--- src/rtl/spi_rx_pkg.sv ---
// Shared types and constants for the SPI register-write receiver.
// FSM state encoding plus byte/command field positions.
package spi_rx_pkg;

    localparam int unsigned BYTE_W     = 8;
    localparam int unsigned CMD_WR_BIT = 7;

    typedef enum logic [1:0] {
        IDLE    = 2'd0,
        CMD     = 2'd1,
        DATA    = 2'd2,
        DISCARD = 2'd3
    } state_e;

endpackage

--- src/rtl/spi_sync.sv ---
// Multi-stage synchronizer for one SPI pin with registered edge detection.
// level, rise and fall are all registered so they stay mutually aligned.
module spi_sync #(
    parameter int unsigned SYNC_STAGES = 2,
    parameter logic        RESET_VAL   = 1'b0
) (
    input  logic clk,
    input  logic rst_n,
    input  logic din,
    output logic level,
    output logic rise,
    output logic fall
);

    logic [SYNC_STAGES-1:0] sync_q;
    logic                   sync_out;
    logic                   prev_q;
    logic                   rise_q;
    logic                   fall_q;

    assign sync_out = sync_q[SYNC_STAGES-1];

    always_ff @(posedge clk or negedge rst_n) begin
        if (!rst_n) begin
            sync_q <= {SYNC_STAGES{RESET_VAL}};
            prev_q <= RESET_VAL;
            rise_q <= 1'b0;
            fall_q <= 1'b0;
        end else begin
            sync_q <= {sync_q[SYNC_STAGES-2:0], din};
            prev_q <= sync_out;
            rise_q <= sync_out & ~prev_q;
            fall_q <= ~sync_out & prev_q;
        end
    end

    // prev_q carries the same delay as the edge flags, so callers see them in step
    assign level = prev_q;
    assign rise  = rise_q;
    assign fall  = fall_q;

endmodule

--- src/rtl/spi_reg_write_rx.sv ---
// SPI mode-0 write-only slave: oversamples cs_n/sck/mosi, assembles MSB-first
// bytes and turns a write command plus data bytes into register-write strobes.
module spi_reg_write_rx
    import spi_rx_pkg::*;
#(
    parameter int unsigned ADDR_W      = 7,
    parameter int unsigned SYNC_STAGES = 2
) (
    input  logic              clk,
    input  logic              rst_n,
    input  logic              spi_cs_n,
    input  logic              spi_mosi,
    input  logic              spi_sck,
    output logic              wr_en,
    output logic [ADDR_W-1:0] wr_addr,
    output logic [BYTE_W-1:0] wr_data,
    output logic              frame_active,
    output logic              frame_err
);

    logic cs_level;
    logic cs_rise;
    logic cs_fall;
    logic sck_rise;
    logic mosi_level;
    logic unused_sck_level;
    logic unused_sck_fall;
    logic unused_mosi_rise;
    logic unused_mosi_fall;

    spi_sync #(
        .SYNC_STAGES (SYNC_STAGES),
        .RESET_VAL   (1'b1)
    ) u_sync_cs (
        .clk   (clk),
        .rst_n (rst_n),
        .din   (spi_cs_n),
        .level (cs_level),
        .rise  (cs_rise),
        .fall  (cs_fall)
    );

    spi_sync #(
        .SYNC_STAGES (SYNC_STAGES),
        .RESET_VAL   (1'b0)
    ) u_sync_sck (
        .clk   (clk),
        .rst_n (rst_n),
        .din   (spi_sck),
        .level (unused_sck_level),
        .rise  (sck_rise),
        .fall  (unused_sck_fall)
    );

    spi_sync #(
        .SYNC_STAGES (SYNC_STAGES),
        .RESET_VAL   (1'b0)
    ) u_sync_mosi (
        .clk   (clk),
        .rst_n (rst_n),
        .din   (spi_mosi),
        .level (mosi_level),
        .rise  (unused_mosi_rise),
        .fall  (unused_mosi_fall)
    );

    state_e            state_q, state_d;
    logic [2:0]        cnt_q, cnt_d;
    logic [BYTE_W-1:0] shreg_q, shreg_d;
    logic              done_q, done_d;
    logic [ADDR_W-1:0] addr_q, addr_d;
    logic              wr_en_q, wr_en_d;
    logic [ADDR_W-1:0] wr_addr_q, wr_addr_d;
    logic [BYTE_W-1:0] wr_data_q, wr_data_d;
    logic              frame_active_q, frame_active_d;
    logic              frame_err_q, frame_err_d;
    logic [SYNC_STAGES:0] warm_q;
    logic              armed_q, armed_d;

    always_comb begin
        state_d        = state_q;
        cnt_d          = cnt_q;
        shreg_d        = shreg_q;
        done_d         = 1'b0;
        addr_d         = addr_q;
        wr_en_d        = 1'b0;
        wr_addr_d      = wr_addr_q;
        wr_data_d      = wr_data_q;
        frame_active_d = ~cs_level;
        frame_err_d    = cs_rise && (cnt_q != 3'd0);
        // Only accept frames once cs_n has been seen high with a flushed synchronizer
        armed_d        = armed_q | (warm_q[SYNC_STAGES] & cs_level);

        // A byte completed on the previous cycle; shreg_q now holds it whole
        if (done_q) begin
            unique case (state_q)
                CMD: begin
                    if (shreg_q[CMD_WR_BIT]) begin
                        addr_d  = shreg_q[ADDR_W-1:0];
                        state_d = DATA;
                    end else begin
                        state_d = DISCARD;
                    end
                end
                DATA: begin
                    wr_en_d   = 1'b1;
                    wr_addr_d = addr_q;
                    wr_data_d = shreg_q;
                    addr_d    = addr_q + ADDR_W'(1);
                end
                default: ;
            endcase
        end

        // cs_n high outranks any sck edge seen in the same cycle
        if (cs_level) begin
            state_d = IDLE;
            cnt_d   = 3'd0;
            shreg_d = '0;
        end else if (state_q == IDLE) begin
            if (cs_fall && armed_q) begin
                state_d = CMD;
            end
        end else if (sck_rise) begin
            shreg_d = {shreg_q[BYTE_W-2:0], mosi_level};
            cnt_d   = cnt_q + 3'd1;
            done_d  = (cnt_q == 3'(BYTE_W - 1));
        end
    end

    always_ff @(posedge clk or negedge rst_n) begin
        if (!rst_n) begin
            state_q        <= IDLE;
            cnt_q          <= 3'd0;
            shreg_q        <= '0;
            done_q         <= 1'b0;
            addr_q         <= '0;
            wr_en_q        <= 1'b0;
            wr_addr_q      <= '0;
            wr_data_q      <= '0;
            frame_active_q <= 1'b0;
            frame_err_q    <= 1'b0;
            warm_q         <= '0;
            armed_q        <= 1'b0;
        end else begin
            state_q        <= state_d;
            cnt_q          <= cnt_d;
            shreg_q        <= shreg_d;
            done_q         <= done_d;
            addr_q         <= addr_d;
            wr_en_q        <= wr_en_d;
            wr_addr_q      <= wr_addr_d;
            wr_data_q      <= wr_data_d;
            frame_active_q <= frame_active_d;
            frame_err_q    <= frame_err_d;
            warm_q         <= {warm_q[SYNC_STAGES-1:0], 1'b1};
            armed_q        <= armed_d;
        end
    end

    assign wr_en        = wr_en_q;
    assign wr_addr      = wr_addr_q;
    assign wr_data      = wr_data_q;
    assign frame_active = frame_active_q;
    assign frame_err    = frame_err_q;

endmodule

--- config.mk ---
export PLATFORM = ihp-sg13g2
export DESIGN_NAME = spi_reg_write_rx
export DESIGN_NICKNAME = d
export VERILOG_FILES = /design/src/rtl/spi_rx_pkg.sv /design/src/rtl/spi_sync.sv /design/src/rtl/spi_reg_write_rx.sv
export SDC_FILE = /design/constraint.sdc
export NUM_CORES = 1
export LEC_CHECK = 0
export ABC_AREA = 1
export CAP_MARGIN = 20
export CORE_MARGIN = 35
export CORE_UTILIZATION = 25
export DETAILED_ROUTE_END_ITERATION = 7
export DONT_BUFFER_PORTS = 1
export GPL_ROUTABILITY_DRIVEN = 0
export GPL_TIMING_DRIVEN = 0
export SYNTH_ARGS = -nofsm -noshare
export SYNTH_HDL_FRONTEND = slang
export SYNTH_SLANG_ARGS = --single-unit
--- constraint.sdc ---
create_clock -name clk -period 1.2 [get_ports clk]
set_input_delay 0.36 -clock clk [delete_from_list [all_inputs] [get_ports clk]]
set_output_delay 0.36 -clock clk [all_outputs]
set_load 0.01 [all_outputs]
# After elaboration in Yosys (flattened, before gate mapping)
# Cells that the tools add are included.
totals:
  elab_cells: 64
  ff_bits: 55
  in_bits: 5
  output_inout_bits: 18
classes:
  mux: 19
  n_reduce_logical: 9
  bitwise: 8
  eq_ne: 5
  addsub: 2
op_table:
  columns: ["cell", "count"]
  rows:
  - ["2-to-1 mux 8 bit", 3]
  - ["one-hot mux 7 bit (2 select lines)", 1]
  - ["2-to-1 mux 2 bit", 5]
  - ["2-to-1 mux 3 bit", 3]
  - ["adder 7 x 1 -> 7 bit (second input constant)", 1]
  - ["2-to-1 mux 7 bit", 1]
  - ["2-to-1 mux 1 bit", 6]
  - ["AND 1 bit", 4]
  - ["AND reduction 2 bit", 2]
  - ["nonzero test 2 bit", 2]
  - ["adder 3 x 1 -> 3 bit (second input constant)", 1]
  - ["equality test 3 bit (second input constant)", 1]
  - ["NOT 1 bit", 3]
  - ["AND reduction 3 bit", 1]
  - ["nonzero test 3 bit", 1]
  - ["equality test 2 x 1 -> 1 bit (second input constant)", 1]
  - ["equality test 2 bit (second input constant)", 1]
  - ["logical AND 1 bit", 2]
  - ["zero test 2 bit", 1]
  - ["!= test 2 x 1 -> 1 bit (second input constant)", 1]
  - ["!= test 2 bit (second input constant)", 1]
  - ["OR 1 bit", 1]

# Depth between registers and ports, before layout
# Gate-level depths: netlist of run 1.
logic_depth:
  word_depth: 6
  depth_mapped: 8
  mapped_depth_nobuf: 8

# Modules after synthesis
# A second synthesis of run 1 with hierarchy kept.
unflattened:
  cells_unflattened: 219
  area_unflattened_um2: 4151.3
by_module_without_submodules:
  columns: ["mod", "n_inst", "seq_area_each_um2", "area_each_um2", "cells_each"]
  rows:
  - ["spi_reg_write_rx", 1, 2106.5, 3298.5, 191]
  - ["spi_sync (u_sync_mosi ...)", 2, 244.9, 281.2, 9]
  - ["spi_sync (u_sync_cs)", 1, 244.9, 290.3, 10]

# Least setup slack after synthesis of run 1
# No wires, ideal clock.
synth_timing:
  kind: "reg-to-reg"
  start: "register state_q[1]"
  end: "register cnt_q[2]"
  n_path_buf: 1
  t_arrival_ns: 0.666
  setup_time_ns: 0.128
  stages_incl_launch_ff: 8
  path_slack_ns: 0.406
  synth_period_minus_slack_ns: 0.794
  required_time_ns: 1.072
  cell_sequence: "dfrbpq_1 nor2_1 nor2b_1 inv_1 nor2_1 buf_2 nand3_1 o21ai_1"
synth_via:
  elab_chain_cells: 3
synth_lines:
  columns: ["element", "line_no", "rtl"]
  rows:
  - ["from (decl)", "spi_reg_write_rx.sv:67", "state_e state_q, state_d;"]
  - ["from (signal assigned)", "spi_reg_write_rx.sv:146", "state_q <= state_d;"]
  - ["zero test 2 bit", "spi_reg_write_rx.sv:120", "end else if (state_q == IDLE) begin"]
  - ["!= test 2 x 1 -> 1 bit (no source line)", null, null]
  - ["AND reduction 2 bit (no source line)", null, null]
  - ["to (signal assigned)", "spi_reg_write_rx.sv:147", "cnt_q <= cnt_d;"]
  - ["to (decl)", "spi_reg_write_rx.sv:68", "logic [2:0] cnt_q, cnt_d;"]
# No other way between the ends.
# A chain may end at the register's enable or synchronous reset.

# Final worst setup path of run 1
layout_timing:
  start: "register state_q[0]"
  end: "register wr_addr_q[5], in the netlist wr_addr[5]"
layout_via:
  elab_chain_cells: 2
layout_lines:
  columns: ["element", "line_no", "rtl"]
  rows:
  - ["equality test 2 bit", "spi_reg_write_rx.sv:96", "unique case (state_q)"]
  - ["AND reduction 2 bit (no source line)", null, null]
  - ["to (signal assigned)", "spi_reg_write_rx.sv:152", "wr_addr_q <= wr_addr_d;"]
  - ["to (decl)", "spi_reg_write_rx.sv:73", "logic [ADDR_W-1:0] wr_addr_q, wr_addr_d;"]
# No other way between the ends.

==> results of run 1 <==
placed cells by master (no fill, tap or decap), types with 2 or more instances in the layout:
cell type and instances:
nand2_1 39, buf_1 6, nor2_1 11, nor2b_1 3
a21oi_1 10, a22oi_1 2, inv_1 25, nand4_1 2
nor3_1 2, nand3_1 6, dfrbpq_1 55, nand2_2 4
buf_2 8, o21ai_1 31, inv_2 2, buf_4 9
how the worst max path moves through the flow:
stage                 end  slack [ns]  cells after the start
2_1_floorplan    cnt_q[2]        0.41                      7
4_1_cts        wr_addr[5]        0.03                      8
5_1_grt          cnt_q[2]       0.007                      8
3_5_place_dp    addr_q[5]        0.01                     10
6_report       wr_addr[5]         0.1                      8
3_3_place_gp     cnt_q[2]        0.29                      7
what timing repair did:
| item | 4_1_cts | 5_1_grt |
|---|---|---|
| gates resized for setup | 1 | 1 |
| hold buffers | 0 | 0 |
| endpoints found under the setup margin | 1 | 18 |
| cloned | 0 | 0 |
Yosys cell counts, drive strengths merged:
library cell / count
tiehi: 1
dfrbpq: 55
nor2b: 3
buf: 6
nor2: 11
mux2: 1
nand4: 2
nand3: 6
a21oi: 10
o21ai: 31
nand3b: 1
a22oi: 2
inv: 26
nand2: 43
nor3: 3
a21o: 1
where the power goes:
group | internal, uW | switching [uW]
sequential | 2510 | 21.7
combinational | 19.6 | 21.7
clock | 279 | 361
layout make-up:
cell class	count	area (um2)
plain buffers	6	54.4
multi-input cells	114	982
flip-flops and latches	55	2690
fillers	1005	11000
tie cells	1	7.26
inverters	26	145
clock buffers	9	131
repair buffers	8	61.7
clock inverters	1	5.44
cell families (layout without fill, tap and decap cells):
logic type,after synthesis,in the layout
flip-flops,55,55
buffers and inverters,32,50
multiplexers,1,1
other,1,1
AND/OR/NAND/NOR,69,69
AO/OA/AOI/OAI,44,44
routing by layer:
| layer | GRT usage, % | wire (um) |
|---|---|---|
| Metal2 | 5.25 | 2950 |
| Metal3 | 3.76 | 2930 |
| Metal4 | 0 | 104 |
| Metal5 | 0 | 0 |
stage by stage:
stage | util (%) | hold WS (ns)
2_1_floorplan | - | 0.184
3_3_place_gp | 25.8 | 0.184
3_5_place_dp | 26.2 | 0.184
4_1_cts | 27.1 | 0.135
5_1_grt | 27.1 | 0.114
6_report | 27.1 | 0.151
sequential cells by signal, indices dropped and copies added, names as in the netlist:
name                count
u_sync_cs.level         1
u_sync_sck.rise         1
u_sync_cs.fall          1
wr_data                 8
wr_en                   1
u_sync_mosi.level       1
u_sync_cs.sync_q        2
shreg_q                 8
u_sync_mosi.sync_q      2
frame_active            1
u_sync_sck.sync_q       2
state_q                 2
u_sync_sck.level        1
addr_q                  7
frame_err               1
armed_q                 1
u_sync_cs.rise          1
warm_q                  3
wr_addr                 7
done_q                  1
cnt_q                   3
critical path: cells and delay by family (launching register included):
kind	cells	cell delay (ns)
simple gates	2	0.10
mux	1	0.20
flops	1	0.22
buf+inv	5	0.47
==> results.py, run 1 <==
metrics = {
    "synth": {
        "netlist_top_cells_area": "dfrbpq_1 (69%), nand2_1 (7.3%), o21ai_1 (7.2%)",
        "ys_seq_area_share_pct": 69.4,
        "synth_seq_cells": 55,
        "synthMuxAreaShare_pct": 0.467,
        "yosys.cell_types.count": 19,
        "syn_nets": 207,
        "synth_top_area_share_pct": 69.4,
        "synth_comb_area_leader": "simple AND/OR/NAND/NOR gates",
        "synth_area_um2": 3880,
        "synth_compound_area_share_pct": 10.5,
        "synth_xor_area_share_pct": 0,
        "synth.avg_cell_area_um2": 19.2,
        "yosysTopAreaCell": "dfrbpq_1",
        "yosys.area_share.simple_pct": 14.3,
        "yosysWarnings": 1,
        "syn-instance-count": 202,
    },
    "timing": {
        "timing.fmax_mhz": 909,
        "slew_headroom_pct": 92.3,
        "worst_pin_slew_ns": 0.194,
        "worst_slack_ns": 0.100,
        "rsz0062_at_grt": "false",
        "finalClockSkew_ns": 0.00503,
        "finalMaxSlewViolations": 0,
        "setup_viol": 0,
        "finalCritPeriodShare_pct": 91.7,
        "setup-tns-final_ns": 0,
        "drv_fanout": 0,
        "hold_viol": 0,
        "timing.final.crit_period_ns": 1.10,
    },
    "placement": {
        "placed_area_um2": 3940,
        "hpwlAfterDp_mm": 4.44,
        "preCtsSetupSlack_ns": 0.0139,
        "dpl.cell_count": 210,
        "portBuffers": 0,
    },
    "global_route": {
        "grt_pass1_vias": 1389,
        "grt_pass1_wl_mm": 9.23,
        "grt_max_degree": 56,
        "antenna_found_initial": 0,
        "grt_overflow_total": 0,
        "grtUsageTotal_pct": 2.22,
    },
    "worst_setup_path": {
        "reg2reg_depth": 8,
        "cp-start-kind": "register",
        "crit_type": "reg2reg",
        "required_ns": 1.32,
        "worstPathMaxFanout": 8,
        "rrSetupSlack_ns": 0.1,
        "slowest_stage": "dfrbpq_1",
        "r2r_end": "wr_addr[5]",
        "reg2reg_from": "state_q[0]",
        "critPathCaptureType": "register",
        "crit_chain": "inv_1 -> nand2_2 -> inv_2 -> buf_2 -> nand2_2 -> buf_2 -> buf_1 -> mux2_1",
        "cp_data_arrival_time_ns": 1.22,
        "max_stage_delay_ns": 0.22,
        "crit_start": "state_q[0]",
    },
    "detailed_routing": {
        "drt_pre_antenna_iters": 4,
        "wl_per_cell_um": 27.2,
        "drtIter0Drc": 54,
        "detail-route-antenna-nets": 0,
        "vias": 1378,
        "totalWireLength_mm": 5.99,
        "drc": 0,
        "via_per_inst": 6.26,
    },
    "floorplan": {
        "boundaryPins": 23,
        "fp.dieW_um": 195,
        "coreArea_um2": 15000,
        "initial_utilization_pct": 25.8,
        "die_h_um": 195,
        "rows": 32,
        "dieArea_um2": 37900,
        "tap_cells": 0,
    },
    "power_and_ir_drop": {
        "vdd_drop_max_mv": 4.97,
        "p_leak_uw": 0.700,
        "total_power_uw": 3210,
        "power_density_nw_per_um2": 787,
    },
    "worst_hold_path": {
        "min_path_cells": 0,
        "min_path_type": "in2reg",
        "whs_endpoint": "u_sync_mosi.sync_q[0]",
        "hold_start": "spi_mosi",
    },
    "clock_network": {
        "clockBufferDepth": 2,
        "clkSinkCount": 55,
        "cts_tree": "built",
        "clk_latency_ns": 0.23,
        "h-tree-depth": 3,
        "cts.clk_slew.worst_paths_ns": 0.05,
        "root_buffer": "buf_4",
        "post-cts-setup-buffers": 0,
        "cts_made_buffers": 9,
    },
    "final_layout": {
        "instances_no_fill": 220,
        "drive_above_1_share_pct": 10.9,
        "n_antenna_cell": 0,
        "finalNetCount": 226,
        "fin_area_um2": 4080,
        "areaGrowthSynthToFinish_pct": 5.09,
    },
    "flow_run": {
        "drv_cap": 0,
    },
    "run_status": {
        "status": "finished clean",
    },
}
No activity file was read; power rests on OpenSTA's default activity.
==> inputs of run 2 (changes only) <==
--- a/config.mk
+++ b/config.mk
@@ -13,6 +13,8 @@
 export DONT_BUFFER_PORTS = 1
 export GPL_ROUTABILITY_DRIVEN = 0
 export GPL_TIMING_DRIVEN = 0
+export REMOVE_ABC_BUFFERS = 1
+export SETUP_SLACK_MARGIN = 0.15
 export SYNTH_ARGS = -nofsm -noshare
 export SYNTH_HDL_FRONTEND = slang
 export SYNTH_SLANG_ARGS = --single-unit
==> results.py, run 2 (synthesis gave the netlist of run 1 again) <==
metrics = {
    "run_status": {
        "status": "finished clean",
    },
    "power_and_ir_drop": {
        "p_leak_uw": 0.691,
        "p_sw_uw": 391,
        "power_density_nw_per_um2": 746,
        "seqPwrFrac_pct": 79.0,
        "vdd_drop_max_mv": 9.39,
        "p_int_uw": 2810,
        "switching_share_pct": 12.2,
        "p_comb_share_pct": 1.4,
        "clockPowerShare_pct": 19.6,
    },
    "worst_setup_path": {
        "crit_chain": "inv_2 -> nand2_2 -> buf_1 -> buf_1 -> buf_1 -> buf_1 -> buf_1 -> buf_2 -> o21ai_1 -> nor2_1 -> a21oi_1",
        "rrSetupSlack_ns": 0.1,
        "crit_type": "reg2reg",
        "critPathCaptureType": "register",
        "cp-start-kind": "register",
        "max_stage_delay_ns": 0.19,
        "required_ns": 1.31,
        "crit_top_cell": "buf_1",
        "cp_data_arrival_time_ns": 1.21,
        "slowest_stage": "dfrbpq_2",
        "worstPathMaxFanout": 3,
    },
    "global_route": {
        "grtUsageTotal_pct": 2.15,
        "grt_util_metal2_pct": 5.06,
        "antenna_found_initial": 0,
        "use_metal4_pct": 0.0786,
        "busiest_layer": "Metal2",
        "grt_pass1_vias": 1393,
        "grt_pass1_wl_mm": 9.19,
        "grt_max_degree": 56,
        "grt_overflow_total": 0,
        "grt_util_metal3_pct": 3.62,
    },
    "timing": {
        "hold_viol": 0,
        "slew_headroom_pct": 93.3,
        "setup_viol": 0,
        "worst_pin_slew_ns": 0.168,
        "timing.final.crit_period_ns": 1.10,
        "worst_slack_ns": 0.0966,
        "finalClockSkew_ns": 0.00257,
        "finalMaxSlewViolations": 0,
        "finalCritPeriodShare_pct": 91.9,
        "rsz0062_at_grt": "true",
        "drv_fanout": 0,
        "timing.fmax_mhz": 906,
    },
    "clock_network": {
        "root_buffer": "buf_4",
        "clk_latency_ns": 0.23,
        "hold_buffers": 0,
        "clkSinkCount": 55,
        "cts_tree": "built",
        "h-tree-depth": 3,
        "cts.clk_slew.worst_paths_ns": 0.05,
        "clockBufferDepth": 2,
        "cts_made_buffers": 9,
    },
    "floorplan": {
        "boundaryPins": 23,
        "coreArea_um2": 15000,
        "die_h_um": 195,
        "fp.dieW_um": 195,
        "dieArea_um2": 37900,
        "initial_utilization_pct": 25.8,
        "rows": 32,
        "tap_cells": 0,
    },
    "detailed_routing": {
        "drtIter0Drc": 55,
        "detail-route-antenna-nets": 0,
        "via_per_inst": 6.08,
        "totalWireLength_mm": 6.00,
        "drt_pre_antenna_iters": 4,
        "wl_per_cell_um": 25.7,
        "vias": 1416,
        "drc": 0,
    },
    "final_layout": {
        "n_antenna_cell": 0,
        "areaGrowthSynthToFinish_pct": 10.7,
        "fin_area_um2": 4300,
        "layout_commonest_cell": "dfrbpq_1",
        "mostFrequentLayoutCells": "dfrbpq_1 (53), nand2_1 (37), o21ai_1 (31)",
        "post-route-util_pct": 28.6,
        "finalNetCount": 239,
        "drive_above_1_share_pct": 14.6,
    },
    "placement": {
        "placed_area_um2": 3890,
        "hpwlAfterDp_mm": 4.12,
        "portBuffers": 0,
        "preCtsSetupSlack_ns": -0.381,
    },
    "worst_hold_path": {
        "min_path_type": "in2reg",
    },
    "flow_run": {
        "drv_cap": 0,
    },
}
[run 2: changes by cell type in the layout (fill, tap and decap cells not counted), moves of 2 or more]
cell / previous run / this run
dfrbpq_1: 55 / 53
nor2_1: 11 / 9
a21oi_1: 10 / 7
nand2_2: 4 / 6
buf_8: 0 / 4
nand2_1: 39 / 37
nor2_2: 0 / 2
buf_2: 8 / 3
inv_8: 0 / 2
buf_1: 6 / 19
dfrbpq_2: 0 / 2
a21oi_2: 0 / 3
[run 2: worst paths after layout]
kind,cells after the start,end,from
setup / recovery,11,addr_q[0],state_q[0]
hold / removal,0,u_sync_sck.sync_q[0],spi_sck
setup reg to reg,11,addr_q[0],state_q[0]
hold reg to reg,0,u_sync_sck.sync_q[1],u_sync_sck.sync_q[0]
max in group asynchronous,0,addr_q[2],rst_n
min in group asynchronous,0,u_sync_mosi.sync_q[0],rst_n
[run 2: metal layers]
| layer | part of all wire (%) | routed length [um] | vias to the layer above |
|---|---|---|---|
| Metal1 | - | - | 766 |
| Metal2 | 54 | 3250 | 632 |
| Metal3 | 44 | 2640 | 18 |
| Metal4 | 1.8 | 106 | 0 |
| Metal5 | 0 | 0 | - |
[run 2: layout make-up]
cell class / instances / area, um2
tie: 1 / 7.26
clock inverter: 1 / 5.44
fill: 989 / 10700
inverter: 26 / 169
clock buffer: 9 / 131
sequential: 55 / 2700
timing repair buffer: 27 / 274
multi-input combinational: 114 / 1010
[run 2: power by group through the flow]
| stage | clock [uW] | sequential (uW) | combinational (uW) |
|---|---|---|---|
| after floorplan | 0 | 2560 | 31.4 |
| after global placement | 0 | 2560 | 37.4 |
| after detailed placement | 0 | 2560 | 39.9 |
| after CTS | 661 | 2530 | 41.7 |
| after global routing | 718 | 2530 | 50.6 |
| final | 628 | 2530 | 44.7 |
[run 2: critical path: cells and delay by family, from the launching register on]
| kind | cells | cell delay [ns] |
|---|---|---|
| buffers and inverters | 7 | 0.47 |
| and+or+nand+nor | 2 | 0.13 |
| DFF | 1 | 0.19 |
| AOI/OAI and AO/OA | 2 | 0.20 |
[run 2: through the flow]
| stage | total power, uW | cells | TNS, ns | hold WS (ns) |
|---|---|---|---|---|
| CTS | 3230 | 229 | 0 | 0.138 |
| detailed placement | 2600 | 205 | -3.04 | 0.184 |
| finish | 3200 | 233 | 0 | 0.154 |
| global placement | 2600 | 196 | -1.76 | 0.184 |
| floorplan | 2590 | 196 | 0 | 0.184 |
| global route | 3300 | 233 | 0 | 0.117 |
[run 2: timing repair]
item                                    CTS  global route
pin swaps                                 1             6
cloned                                    0             0
endpoints found under the setup margin   24            27
setup buffers                            14             4
resized for setup                        17            14
